==> src/rtl/ctrl_unit.sv <==
// ctrl_unit: fetch/decode/sequence controller driving the 16-bit datapath control side.
// Every output is a register updated together with the state, so strobes are glitch-free.
module ctrl_unit #(
    parameter int DWIDTH  = 16,
    parameter int TIMEOUT = 8
) (
    input  logic              clk,
    input  logic              rst,
    input  logic              start,
    input  logic [DWIDTH-1:0] ins_data,
    input  logic              ins_ack,
    output logic              ins_req,
    output logic              dp_en_in,
    input  logic              dp_done,
    output logic              en_pc_pulse,
    output logic [1:0]        pc_ctrl,
    output logic [1:0]        rd,
    output logic [1:0]        rs,
    output logic [3:0]        reg_en,
    output logic [2:0]        alu_func,
    output logic              alu_in_sel,
    output logic              ldr_sel,
    output logic [7:0]        offset,
    output logic [7:0]        offset_addr,
    output logic              mem_rd,
    output logic              mem_wr,
    input  logic              mem_ack,
    output logic              halted,
    output logic              err
);
    typedef enum logic [3:0] {
        IDLE, CLR, FETCH, DECODE, EXEC, WAIT, MEM, WB, JUMP, NEXT, HALT
    } state_t;

    localparam logic [7:0] CNT_LAST = 8'(TIMEOUT - 1);

    state_t            state;
    logic [DWIDTH-1:0] ir;
    logic [7:0]        cnt;
    logic [3:0]        op;
    logic              is_alu;
    logic [2:0]        func;
    logic              timeout;

    assign op      = ir[15:12];
    assign is_alu  = op >= 4'd1 && op <= 4'd5;
    // ADD/SUB/AND/OR map straight from the opcode; ADDI adds; non-ALU ops pass B through
    assign func    = (op >= 4'd1 && op <= 4'd4) ? 3'(op - 4'd1) : (op == 4'd5 ? 3'b000 : 3'b100);
    assign timeout = cnt == CNT_LAST;

    always_ff @(posedge clk or posedge rst) begin
        if (rst) begin
            state       <= IDLE;
            ir          <= '0;
            cnt         <= '0;
            ins_req     <= 1'b0;
            dp_en_in    <= 1'b0;
            en_pc_pulse <= 1'b0;
            pc_ctrl     <= 2'b00;
            rd          <= 2'b00;
            rs          <= 2'b00;
            reg_en      <= 4'b0000;
            alu_func    <= 3'b000;
            alu_in_sel  <= 1'b0;
            ldr_sel     <= 1'b0;
            offset      <= 8'h00;
            offset_addr <= 8'h00;
            mem_rd      <= 1'b0;
            mem_wr      <= 1'b0;
            halted      <= 1'b0;
            err         <= 1'b0;
        end else begin
            case (state)
                IDLE, HALT: begin
                    if (start) begin
                        state       <= CLR;
                        en_pc_pulse <= 1'b1;
                        pc_ctrl     <= 2'b11;
                        halted      <= 1'b0;
                    end
                end
                CLR, JUMP, NEXT: begin
                    state       <= FETCH;
                    en_pc_pulse <= 1'b0;
                    pc_ctrl     <= 2'b00;
                    ins_req     <= 1'b1;
                    cnt         <= '0;
                end
                FETCH: begin
                    if (ins_ack) begin
                        state   <= DECODE;
                        ir      <= ins_data;
                        ins_req <= 1'b0;
                    end else if (timeout) begin
                        state   <= HALT;
                        ins_req <= 1'b0;
                        halted  <= 1'b1;
                        err     <= 1'b1;
                    end else begin
                        cnt <= cnt + 8'd1;
                    end
                end
                DECODE: begin
                    rd          <= ir[11:10];
                    rs          <= ir[9:8];
                    offset      <= ir[7:0];
                    offset_addr <= ir[7:0];
                    alu_func    <= func;
                    alu_in_sel  <= op == 4'd5;
                    ldr_sel     <= op == 4'd6;
                    cnt         <= '0;
                    if (is_alu) begin
                        state    <= EXEC;
                        dp_en_in <= 1'b1;
                    end else if (op == 4'd6) begin
                        state  <= MEM;
                        mem_rd <= 1'b1;
                    end else if (op == 4'd7) begin
                        state  <= MEM;
                        mem_wr <= 1'b1;
                    end else if (op == 4'd8) begin
                        state       <= JUMP;
                        en_pc_pulse <= 1'b1;
                        pc_ctrl     <= 2'b10;
                    end else if (op == 4'hF) begin
                        state  <= HALT;
                        halted <= 1'b1;
                    end else begin
                        state       <= NEXT;
                        en_pc_pulse <= 1'b1;
                        pc_ctrl     <= 2'b01;
                    end
                end
                EXEC: begin
                    state    <= WAIT;
                    dp_en_in <= 1'b0;
                    cnt      <= '0;
                end
                WAIT: begin
                    if (dp_done) begin
                        state  <= WB;
                        reg_en <= 4'b0001 << rd;
                    end else if (timeout) begin
                        state  <= HALT;
                        halted <= 1'b1;
                        err    <= 1'b1;
                    end else begin
                        cnt <= cnt + 8'd1;
                    end
                end
                MEM: begin
                    if (mem_ack) begin
                        mem_rd <= 1'b0;
                        mem_wr <= 1'b0;
                        if (mem_rd) begin
                            state  <= WB;
                            reg_en <= 4'b0001 << rd;
                        end else begin
                            state       <= NEXT;
                            en_pc_pulse <= 1'b1;
                            pc_ctrl     <= 2'b01;
                        end
                    end else if (timeout) begin
                        state  <= HALT;
                        mem_rd <= 1'b0;
                        mem_wr <= 1'b0;
                        halted <= 1'b1;
                        err    <= 1'b1;
                    end else begin
                        cnt <= cnt + 8'd1;
                    end
                end
                WB: begin
                    state       <= NEXT;
                    reg_en      <= 4'b0000;
                    en_pc_pulse <= 1'b1;
                    pc_ctrl     <= 2'b01;
                end
                default: state <= IDLE;
            endcase
        end
    end
endmodule

==> config.mk <==
export PLATFORM = ihp-sg13g2
export DESIGN_NAME = ctrl_unit
export DESIGN_NICKNAME = d
export VERILOG_FILES = /design/src/rtl/ctrl_unit.sv
export SDC_FILE = /design/constraint.sdc
export NUM_CORES = 1
export LEC_CHECK = 0
export ABC_AREA = 1
export BUFFER_PORTS_ARGS = -buffer_cell sg13g2_buf_2
export CAP_MARGIN = 20
export CORE_ASPECT_RATIO = 0.6
export CORE_MARGIN = 18
export CORE_UTILIZATION = 60
export DETAILED_ROUTE_END_ITERATION = 10
export PLACE_DENSITY = 0.87
export SYNTH_ARGS = -nofsm -noshare
export SYNTH_HDL_FRONTEND = slang
export SYNTH_SLANG_ARGS = --single-unit
==> constraint.sdc <==
create_clock -name clk -period 3.8 [get_ports clk]
set_input_delay 0.38 -clock clk [delete_from_list [all_inputs] [get_ports clk]]
set_output_delay 0.38 -clock clk [all_outputs]
set_load 0.01 [all_outputs]
==> results.toml, run 1 <==
[sta]
rsz0062_at_grt = "no"
setup_ws_ns = 2.313
worst_slew_pin_slew_ns = 0.3229
setup_tns_ns = 0
setup-violations-final = 0
fin_worst_skew_ns = 0.003563
slew_violations = 0
fin_crit_ns = 1.487
max-slew-margin-rel_pct = 87.12
fin_crit_sh_pct = 39.12
finalHoldViolCount = 0
fmax_mhz = 672.6
drv_fanout = 1

[synth]
avgSynthCellArea_sq_um = 14.64
synth.ff_latch_count = 58
syn_inst = 358
syn_nets = 380
syn-cell-area_sq_mm = 0.005242
ys_types = 22
yosys_warnings = 1
seq_area_frac_synth_pct = 54.21

[pwr]
powerDensity_mw_per_mm2 = 421.0
internal-power_mw = 1.810
irDropWorstVdd_uv = 7144
swShare_pct = 30.77
pwr-share-clk_pct = 19.1
p_leak_nw = 165.7
combPwrFrac_pct = 31.2
seqPwrFrac_pct = 49.7
power.switching_mw = 0.8048

[global_routing]
grt_pass1_wl_um = 16910
grt_max_degree = 17
grt.overflow.total = 0
antenna_found_initial = 0
track_usage_pct = 8.839
first_global_vias = 2688

[clock_network]
cts.sinks = 58
clkLatencyLatePin_ns = 0.33
clkTransAtPathRegs_ns = 0.03
ctsResizeCount = 0
cts_buffers = 17
cts_setup_buffers = 0
htree_levels = 4
tritoncts = "done"
clockBufferDepth = 2
hold_buffers = 0
cts-root-buf = "buf_4"

[cells_and_area]
syn2layout_area_growth_pct = 18.52
fillerInstances = 352
final_common_cell = "nand2_1"
layout_common_cells = "nand2_1, buf_2, dfrbpq_1"
drive_gt1_share_pct = 20.72
stdcell_area_sq_mm = 0.006213
multiInputGateArea_sq_mm = 0.001985
num_antenna_cells = 0
nets = 462
regArea_sq_mm = 0.002841

[detailed_routing]
drtIter0Drc = 247
drt-total-wl_um = 10700
drtAntennaViolNets = 0
dr.pass1.iters = 5
via_per_inst = 5.912
num_vias = 2625
remaining_drc_errors = 0
post_drt_wl_per_cell_um = 24.09

[critical_path]
critical_path_class = "register to register"
startpoint_type = "register"
critPathTopFamily = "simple AND/OR/NAND/NOR gates"
crit_slowest_cell = "dfrbpq_1"
cp_max_fo = 8
worst_ep_required_time_ns = 4.01
cp.arrival_ns = 1.70
end_kind = "register"
cpPeakStageDelay_ns = 0.25
path_buf_inv = 4
crit_chain = "nand2_1 -> inv_1 -> nand2_2 -> buf_1 -> inv_4 -> buf_1 -> nand2_1 -> nand2_1 -> nor2_1 -> nand2_1 -> nand2_1 -> nand2_1"
crit_top_cell = "nand2_1"

[placed_design]
io_buffer_count = 59
place_area_sq_mm = 0.005788
place_ws_ns = 2.375
gp_congestion = 0.5083
dp_hpwl_um = 8316

[floorplan]
taps = 0
start_util_pct = 64.20
core_area_sq_mm = 0.008165
die-height_um = 108.4
die_area_sq_mm = 0.01698
ios = 60
die_x_um = 156.7
num_rows = 18

[run]
cap_violations = 0

[run_status]
violations = "fanout limit"
status = "finished, violations left"

[worst_hold_path]
hp-class = "primary input to register"
## power by group through the flow
stage,Combinational (mW),Clock (mW),Sequential [mW]
5_1_grt,0.914,0.534,1.32
4_1_cts,0.812,0.502,1.30
2_1_floorplan,0.519,0,1.31
3_3_place_gp,0.773,0,1.29
6_report,0.815,0.499,1.30
3_5_place_dp,0.799,0,1.30
## path summary, 6_finish.rpt
kind                                          end  depth (start not counted)                    from  slack (ns)
hold / removal                  ir[8]$_DFFE_PP0P_                          3             ins_data[8]        0.22
max in group asynchronous      mem_rd$_DFFE_PP0P_                          5                     rst        2.81
setup / recovery           pc_ctrl[1]$_DFFE_PP0P_                         12    state[1]$_DFFE_PP0P_        2.31
hold reg to reg            pc_ctrl[0]$_DFFE_PP0P_                          2  pc_ctrl[0]$_DFFE_PP0P_        0.29
setup reg to reg           pc_ctrl[1]$_DFFE_PP0P_                         12    state[1]$_DFFE_PP0P_        2.31
min in group asynchronous   reg_en[3]$_DFFE_PP0P_                          2                     rst        0.31
## Yosys cell counts
| library cell | number | area (sq um) |
|---|---|---|
| a21oi_1 | 30 | 272.2 |
| nor3_1 | 4 | 36.29 |
| buf_2 | 1 | 9.072 |
| nand3_1 | 28 | 254.0 |
| nor2_2 | 6 | 65.32 |
| nor2b_1 | 4 | 36.29 |
| buf_8 | 1 | 23.59 |
| xor2_1 | 1 | 14.52 |
| a21oi_2 | 1 | 14.52 |
| inv_4 | 2 | 21.77 |
| nor2_1 | 34 | 246.8 |
| buf_1 | 14 | 101.6 |
| inv_1 | 45 | 244.9 |
| inv_2 | 2 | 14.52 |
| a22oi_1 | 2 | 21.70 |
| xnor2_1 | 2 | 29.03 |
| dfrbpq_1 | 58 | 2841 |
| nand4_1 | 2 | 21.77 |
| nand2_2 | 5 | 54.43 |
| nand2_1 | 74 | 537.1 |
| nand2b_1 | 5 | 45.36 |
| o21ai_1 | 37 | 335.7 |
## kinds of logic after synthesis
logic type / synth area share (%)
DFF: 54.21
xor gates and xnor gates: 0.8307
buffers and inverters: 7.927
AOI/OAI and AO/OA: 12.29
and+or+nand+nor: 24.75
## flip-flops by register name, summed over array words and instances (netlist names), 2 cells and up
register     flops
ir              16
rd               2
cnt              8
alu_func         3
reg_en           4
state            4
pc_ctrl          2
rs               2
offset_addr      8
## metal layers
metal	track usage (%)	wire length, um	part of all wire [%]
Metal5	0	67	0.63
Metal4	0.05245	347	3.2
Metal3	15.66	5135	48
Metal2	20.01	5146	48
## cell type report
class,instances,share of cell area [%]
clock inverter,6,0.5257
sequential,58,45.74
inverter,49,4.527
timing repair buffer,79,10.95
multi-input combinational,235,31.95
clock buffer,17,6.308
## worst min-delay path, cell delays in order
cell and delay (ns):
buf_2 0.05, nor2_1 0.03, a21oi_1 0.03
## through the flow
stage	total power [mW]	util [%]	hold WS, ns	instances
CTS	2.615	76.09	0.2183	444
global route	2.770	76.09	0.1953	444
detailed placement	2.104	70.89	0.2794	421
global placement	2.067	70.89	0.2734	421
floorplan	1.825	-	0.2712	358
finish	2.615	76.09	0.2239	444
Note: power is estimated with default switching activity, not from simulation.
==> inputs of run 2 (changes only) <==
Settings changed: CORE_UTILIZATION 60 to 55, PLACE_DENSITY 0.87 to 0.81.
Clock period 3.8 ns to 1.55 ns, I/O delays scaled along.
==> run 2 against run 1 <==
Compared with the run above: the run still ends with fanout limit unresolved; via count up 2.6%; sequential share of layout area down 2.1 points; non-clock buffer count up 21; clock skew up 0.0022 ns; critical path depth down 1; register-to-register slack worse by 2.1 ns; cell area up 4.8%; clock power up 150%; critical endpoint unchanged; highest routed layer unchanged.
==> results.toml, run 2 (synthesis gave the netlist of run 1 again) <==
[sta]
fin_worst_skew_ns = 0.005809
fin_crit_ns = 1.382
setup-violations-final = 0
slew_violations = 0
fin_crit_sh_pct = 89.19
finalHoldViolCount = 0
finalHoldWorstSlack_ns = 0.01021
drv_fanout = 1
worst_slew_pin_slew_ns = 0.3145
rsz0062_at_grt = "no"
fmax_mhz = 723.3
setup_tns_ns = 0
max-slew-margin-rel_pct = 87.46

[detailed_routing]
post_drt_wl_per_cell_um = 23.28
drtAntennaViolNets = 0
metal2Wirelength_um = 5569
wl_metal4_um = 312
remaining_drc_errors = 0
via_per_inst = 5.794
drtIter0Drc = 162
num_vias = 2694
wl_metal3_um = 4924
dr.pass1.iters = 4
drt-total-wl_um = 10820

[clock_network]
ctsResizeCount = 0
clockBufferDepth = 2
htree_levels = 4
cts_buffers = 17
cts-root-buf = "buf_4"
clkTransAtPathRegs_ns = 0.03
clkLatencyLatePin_ns = 0.33
tritoncts = "done"
cts.sinks = 58

[placed_design]
placedCellCount = 427
gp_congestion = 0.4870
io_buffer_count = 59
place_area_sq_mm = 0.005841
dp_hpwl_um = 8205

[cells_and_area]
stdcell_area_sq_mm = 0.006510
regArea_sq_mm = 0.002841
syn2layout_area_growth_pct = 24.20
fillerInstances = 430
drive_gt1_share_pct = 20.22
instances_no_fill = 465
nets = 483
final_core_util_pct = 72.08
biggestRegsByFlops = "ir: 16 flops, cnt: 8 flops, offset_addr: 8 flops"
multiInputGateArea_sq_mm = 0.001985
num_antenna_cells = 0
layout_common_cells = "nand2_1, buf_2, dfrbpq_1"
final_common_cell = "nand2_1"
regMostFlops = "ir"
largest_reg_flops = 16

[critical_path]
critPathTopFamily = "simple AND/OR/NAND/NOR gates"
crit_top_cell = "nand2_1"
worstSetupStartpoint = "state[1]$_DFFE_PP0P_"
crit_slowest_cell = "dfrbpq_1"
cp_max_fo = 8
startpoint_type = "register"
worst_ep_required_time_ns = 1.76
cp.arrival_ns = 1.59
r2r-end = "pc_ctrl[1]$_DFFE_PP0P_"
reg2regPathDepth = 11
crit_chain = "nand2_1 -> inv_1 -> nand2_2 -> inv_4 -> buf_1 -> nand2_1 -> nand2_1 -> nor2_1 -> nand2_1 -> nand2_1 -> nand2_1"
r2r_setup_slack_ns = 0.17
end_kind = "register"
critical_path_class = "register to register"
reg2reg_from = "state[1]$_DFFE_PP0P_"
cpPeakStageDelay_ns = 0.27
path_buf_inv = 3

[run_status]
status = "finished, violations left"
violations = "fanout limit"

[global_routing]
gr-usage-metal4_pct = 0.07679
use_metal2_pct = 20.60
track_usage_pct = 8.486
antenna_found_initial = 0
first_global_vias = 2822
grtUsagemetal3_pct = 14.01
grt_max_degree = 17
grt.busiest_layer = "Metal2"
grt.overflow.total = 0
grt_pass1_wl_um = 17230

[floorplan]
core_area_sq_mm = 0.009032
die-height_um = 111.6
num_rows = 19
taps = 0
ios = 60
die_area_sq_mm = 0.01809
die_x_um = 162.0
start_util_pct = 58.04

[worst_hold_path]
whs_path_depth = 3
hold_start = "ins_data[10]"
min_to = "ir[10]$_DFFE_PP0P_"
hp-class = "primary input to register"

[pwr]
powerDensity_mw_per_mm2 = 991.2
p_leak_nw = 201.9
irDropWorstVdd_uv = 31940

[run]
cap_violations = 0
run 2: cell count changes in the layout (fill, tap and decap cells not counted), sizes merged:
| cell | previous run | this run |
|---|---|---|
| buf | 96 | 102 |
| dlygate4sd3 | 0 | 15 |
run 2: metal layers:
layer   vias up  share of wire, %
Metal3       68                45
Metal5        -              0.16
Metal2     1228                51
Metal1     1396                 -
Metal4        2               2.9
run 2: layout make-up:
class	instances	area share [%]
clock buffers	17	6.020
multi-input cells	235	30.49
repair buffers	100	15.02
clock inverters	6	0.5017
inverters	49	4.320
flip-flops and latches	58	43.65
run 2: what timing repair did:
item | 4_1_cts | 5_1_grt
setup buffers | 0 | 0
hold endpoints to repair | 11 | 4
hold buffers | 11 | 4
run 2: where the power goes:
group          switching, mW  total, mW  internal [mW]
clock                  0.439       1.23          0.788
sequential             0.276       3.18           2.91
combinational           1.26       2.04          0.778
run 2: how the worst max path moves through the flow:
stage	to	slack [ns]	cells past startpoint
2_1_floorplan	alu_func[0]$_DFFE_PP0P_	0.17	1
3_3_place_gp	ir[14]$_DFFE_PP0P_	0.31	9
3_5_place_dp	pc_ctrl[1]$_DFFE_PP0P_	0.24	11
4_1_cts	ir[13]$_DFFE_PP0P_	0.22	9
5_1_grt	pc_ctrl[0]$_DFFE_PP0P_	0.06	10
6_report	pc_ctrl[1]$_DFFE_PP0P_	0.17	11
run 2: worst reg2reg max path: stages, from the launching register on:
cell and delay, ns:
dfrbpq_1 0.27, nand2_1 0.08, inv_1 0.09, nand2_2 0.18
inv_4 0.07, buf_1 0.14, nand2_1 0.10, nand2_1 0.09
nor2_1 0.10, nand2_1 0.05, nand2_1 0.05, nand2_1 0.04
run 2: through the flow:
step | power [mW] | setup WS (ns)
floorplan | 4.474 | 0.1701
global placement | 5.087 | 0.3096
detailed placement | 5.177 | 0.2383
CTS | 6.440 | 0.2237
global route | 6.840 | 0.05656
finish | 6.453 | 0.1675
==> inputs of run 3 (changes only) <==
Settings changed: RECOVER_POWER from default to 25.
==> run 3 against run 2 <==
Compared with the run above: the run still ends with fanout limit unresolved; total power is essentially flat; combinational power is essentially flat; final cell count is the same; worst setup slack lost 0.0019 ns; utilization shrank 0.10 points; register-to-register slack is essentially flat; cell area shrank 0.14%; hold slack lost 0.00059 ns; global-route usage is the same; count of clock-buffer cells in the layout is the same; critical path depth is the same; critical endpoint unchanged; largest power group unchanged; highest routed layer unchanged.
==> results.toml, run 3 (synthesis gave the netlist of run 1 again) <==
[clock_network]
clockBufferDepth = 2
ctsResizeCount = 0
clkTransAtPathRegs_ns = 0.03
cts_setup_buffers = 0
tritoncts = "done"
cts_buffers = 17
hold_buffers = 11
htree_levels = 4
clkLatencyLatePin_ns = 0.33
cts.sinks = 58
cts-root-buf = "buf_4"

[detailed_routing]
drtAntennaViolNets = 0
drt-total-wl_um = 10840
drtIter0Drc = 163
num_vias = 2686
dr.pass1.iters = 4
post_drt_wl_per_cell_um = 23.32
via_per_inst = 5.776
remaining_drc_errors = 0

[worst_hold_path]
hp-class = "primary input to register"

[pwr]
seqPwrFrac_pct = 49.3
power.switching_mw = 1.982
swShare_pct = 30.71
irDropWorstVdd_uv = 31970
powerDensity_mw_per_mm2 = 992.8
pwr-share-clk_pct = 19.0
combPwrFrac_pct = 31.7
p_leak_nw = 202.0
internal-power_mw = 4.472

[global_routing]
grt_max_degree = 17
grtUsagemetal3_pct = 14.01
grt.busiest_layer = "Metal2"
grt_pass1_wl_um = 17230
antenna_found_initial = 0
grt.overflow.total = 0
first_global_vias = 2822
gr-usage-metal4_pct = 0.07679
track_usage_pct = 8.486
use_metal2_pct = 20.60

[cells_and_area]
num_antenna_cells = 0
nets = 483
drive_gt1_share_pct = 19.78
syn2layout_area_growth_pct = 24.02
regMostFlops = "ir"
largest_reg_flops = 16
final_common_cell = "nand2_1"
layout_common_cells = "nand2_1, buf_2, dfrbpq_1"
biggestRegsByFlops = "ir: 16 flops, cnt: 8 flops, offset_addr: 8 flops"
instances_no_fill = 465
stdcell_area_sq_mm = 0.006501

[critical_path]
cp.arrival_ns = 1.60
r2r_setup_slack_ns = 0.17
cp_max_fo = 8
worst_ep_required_time_ns = 1.76
critical_path_class = "register to register"
end_kind = "register"
startpoint_type = "register"

[run]
cap_violations = 0

[sta]
fin_crit_ns = 1.384
fin_crit_sh_pct = 89.32
drv_fanout = 1
setup-violations-final = 0
slew_violations = 0
setup_ws_ns = 0.1656
finalHoldWorstSlack_ns = 0.009619
max-slew-margin-rel_pct = 87.46
finalHoldViolCount = 0
worst_slew_pin_slew_ns = 0.3145
fin_worst_skew_ns = 0.005802
setup_tns_ns = 0
fmax_mhz = 722.3
rsz0062_at_grt = "no"

[floorplan]
num_rows = 19
taps = 0
ios = 60
die_x_um = 162.0
die_area_sq_mm = 0.01809
core_area_sq_mm = 0.009032
start_util_pct = 58.04
die-height_um = 111.6

[placed_design]
placedCellCount = 427
place_area_sq_mm = 0.005841
place_ws_ns = 0.2383
gp_congestion = 0.4870
io_buffer_count = 59
dp_hpwl_um = 8205

[run_status]
violations = "fanout limit"
status = "finished, violations left"
## run 3: per-stage QoR
step | util [%] | power (mW)
CTS | 71.35 | 6.440
detailed placement | 64.66 | 5.177
floorplan | - | 4.474
finish | 71.98 | 6.454
global placement | 64.66 | 5.087
global route | 71.98 | 6.839
## run 3: final timing paths
check	start	endpoint	depth (start not counted)
worst max-delay path	state[1]$_DFFE_PP0P_	pc_ctrl[1]$_DFFE_PP0P_	11
worst min-delay path	ins_data[10]	ir[10]$_DFFE_PP0P_	3
worst max register to register	state[1]$_DFFE_PP0P_	pc_ctrl[1]$_DFFE_PP0P_	11
worst min register to register	en_pc_pulse$_DFFE_PP0P_	en_pc_pulse$_DFFE_PP0P_	2
max in group asynchronous	rst	alu_func[2]$_DFFE_PP0P_	4
min in group asynchronous	rst	offset_addr[2]$_DFFE_PP0P_	2
## run 3: critical path, stage by stage, from the launching register on
cell and delay [ns]:
dfrbpq_1 0.27, nand2_1 0.08, inv_1 0.09, nand2_2 0.18
inv_4 0.07, buf_1 0.14, nand2_1 0.10, nand2_1 0.09
nor2_1 0.10, nand2_1 0.05, nand2_1 0.05, nand2_1 0.04
## run 3: cell type report
class | count | area [sq um]
clock buffer | 17 | 391.9
clock inverter | 6 | 32.66
fill | 432 | 2531
inverter | 49 | 281.2
multi-input combinational | 235 | 1985
sequential | 58 | 2841
timing repair buffer | 100 | 968.9
## run 3: metal layers
layer   wire length [um]  up-vias
Metal1                 -     1396
Metal2              5569     1225
Metal3              4968       63
Metal4               288        2
Metal5                17        -
## run 3: power by group through the flow
stage | Combinational (mW) | Clock, mW | Sequential, mW
6_report | 2.04 | 1.23 | 3.18
2_1_floorplan | 1.27 | 0 | 3.20
3_3_place_gp | 1.92 | 0 | 3.17
5_1_grt | 2.29 | 1.31 | 3.24
3_5_place_dp | 1.98 | 0 | 3.19
4_1_cts | 2.02 | 1.24 | 3.18
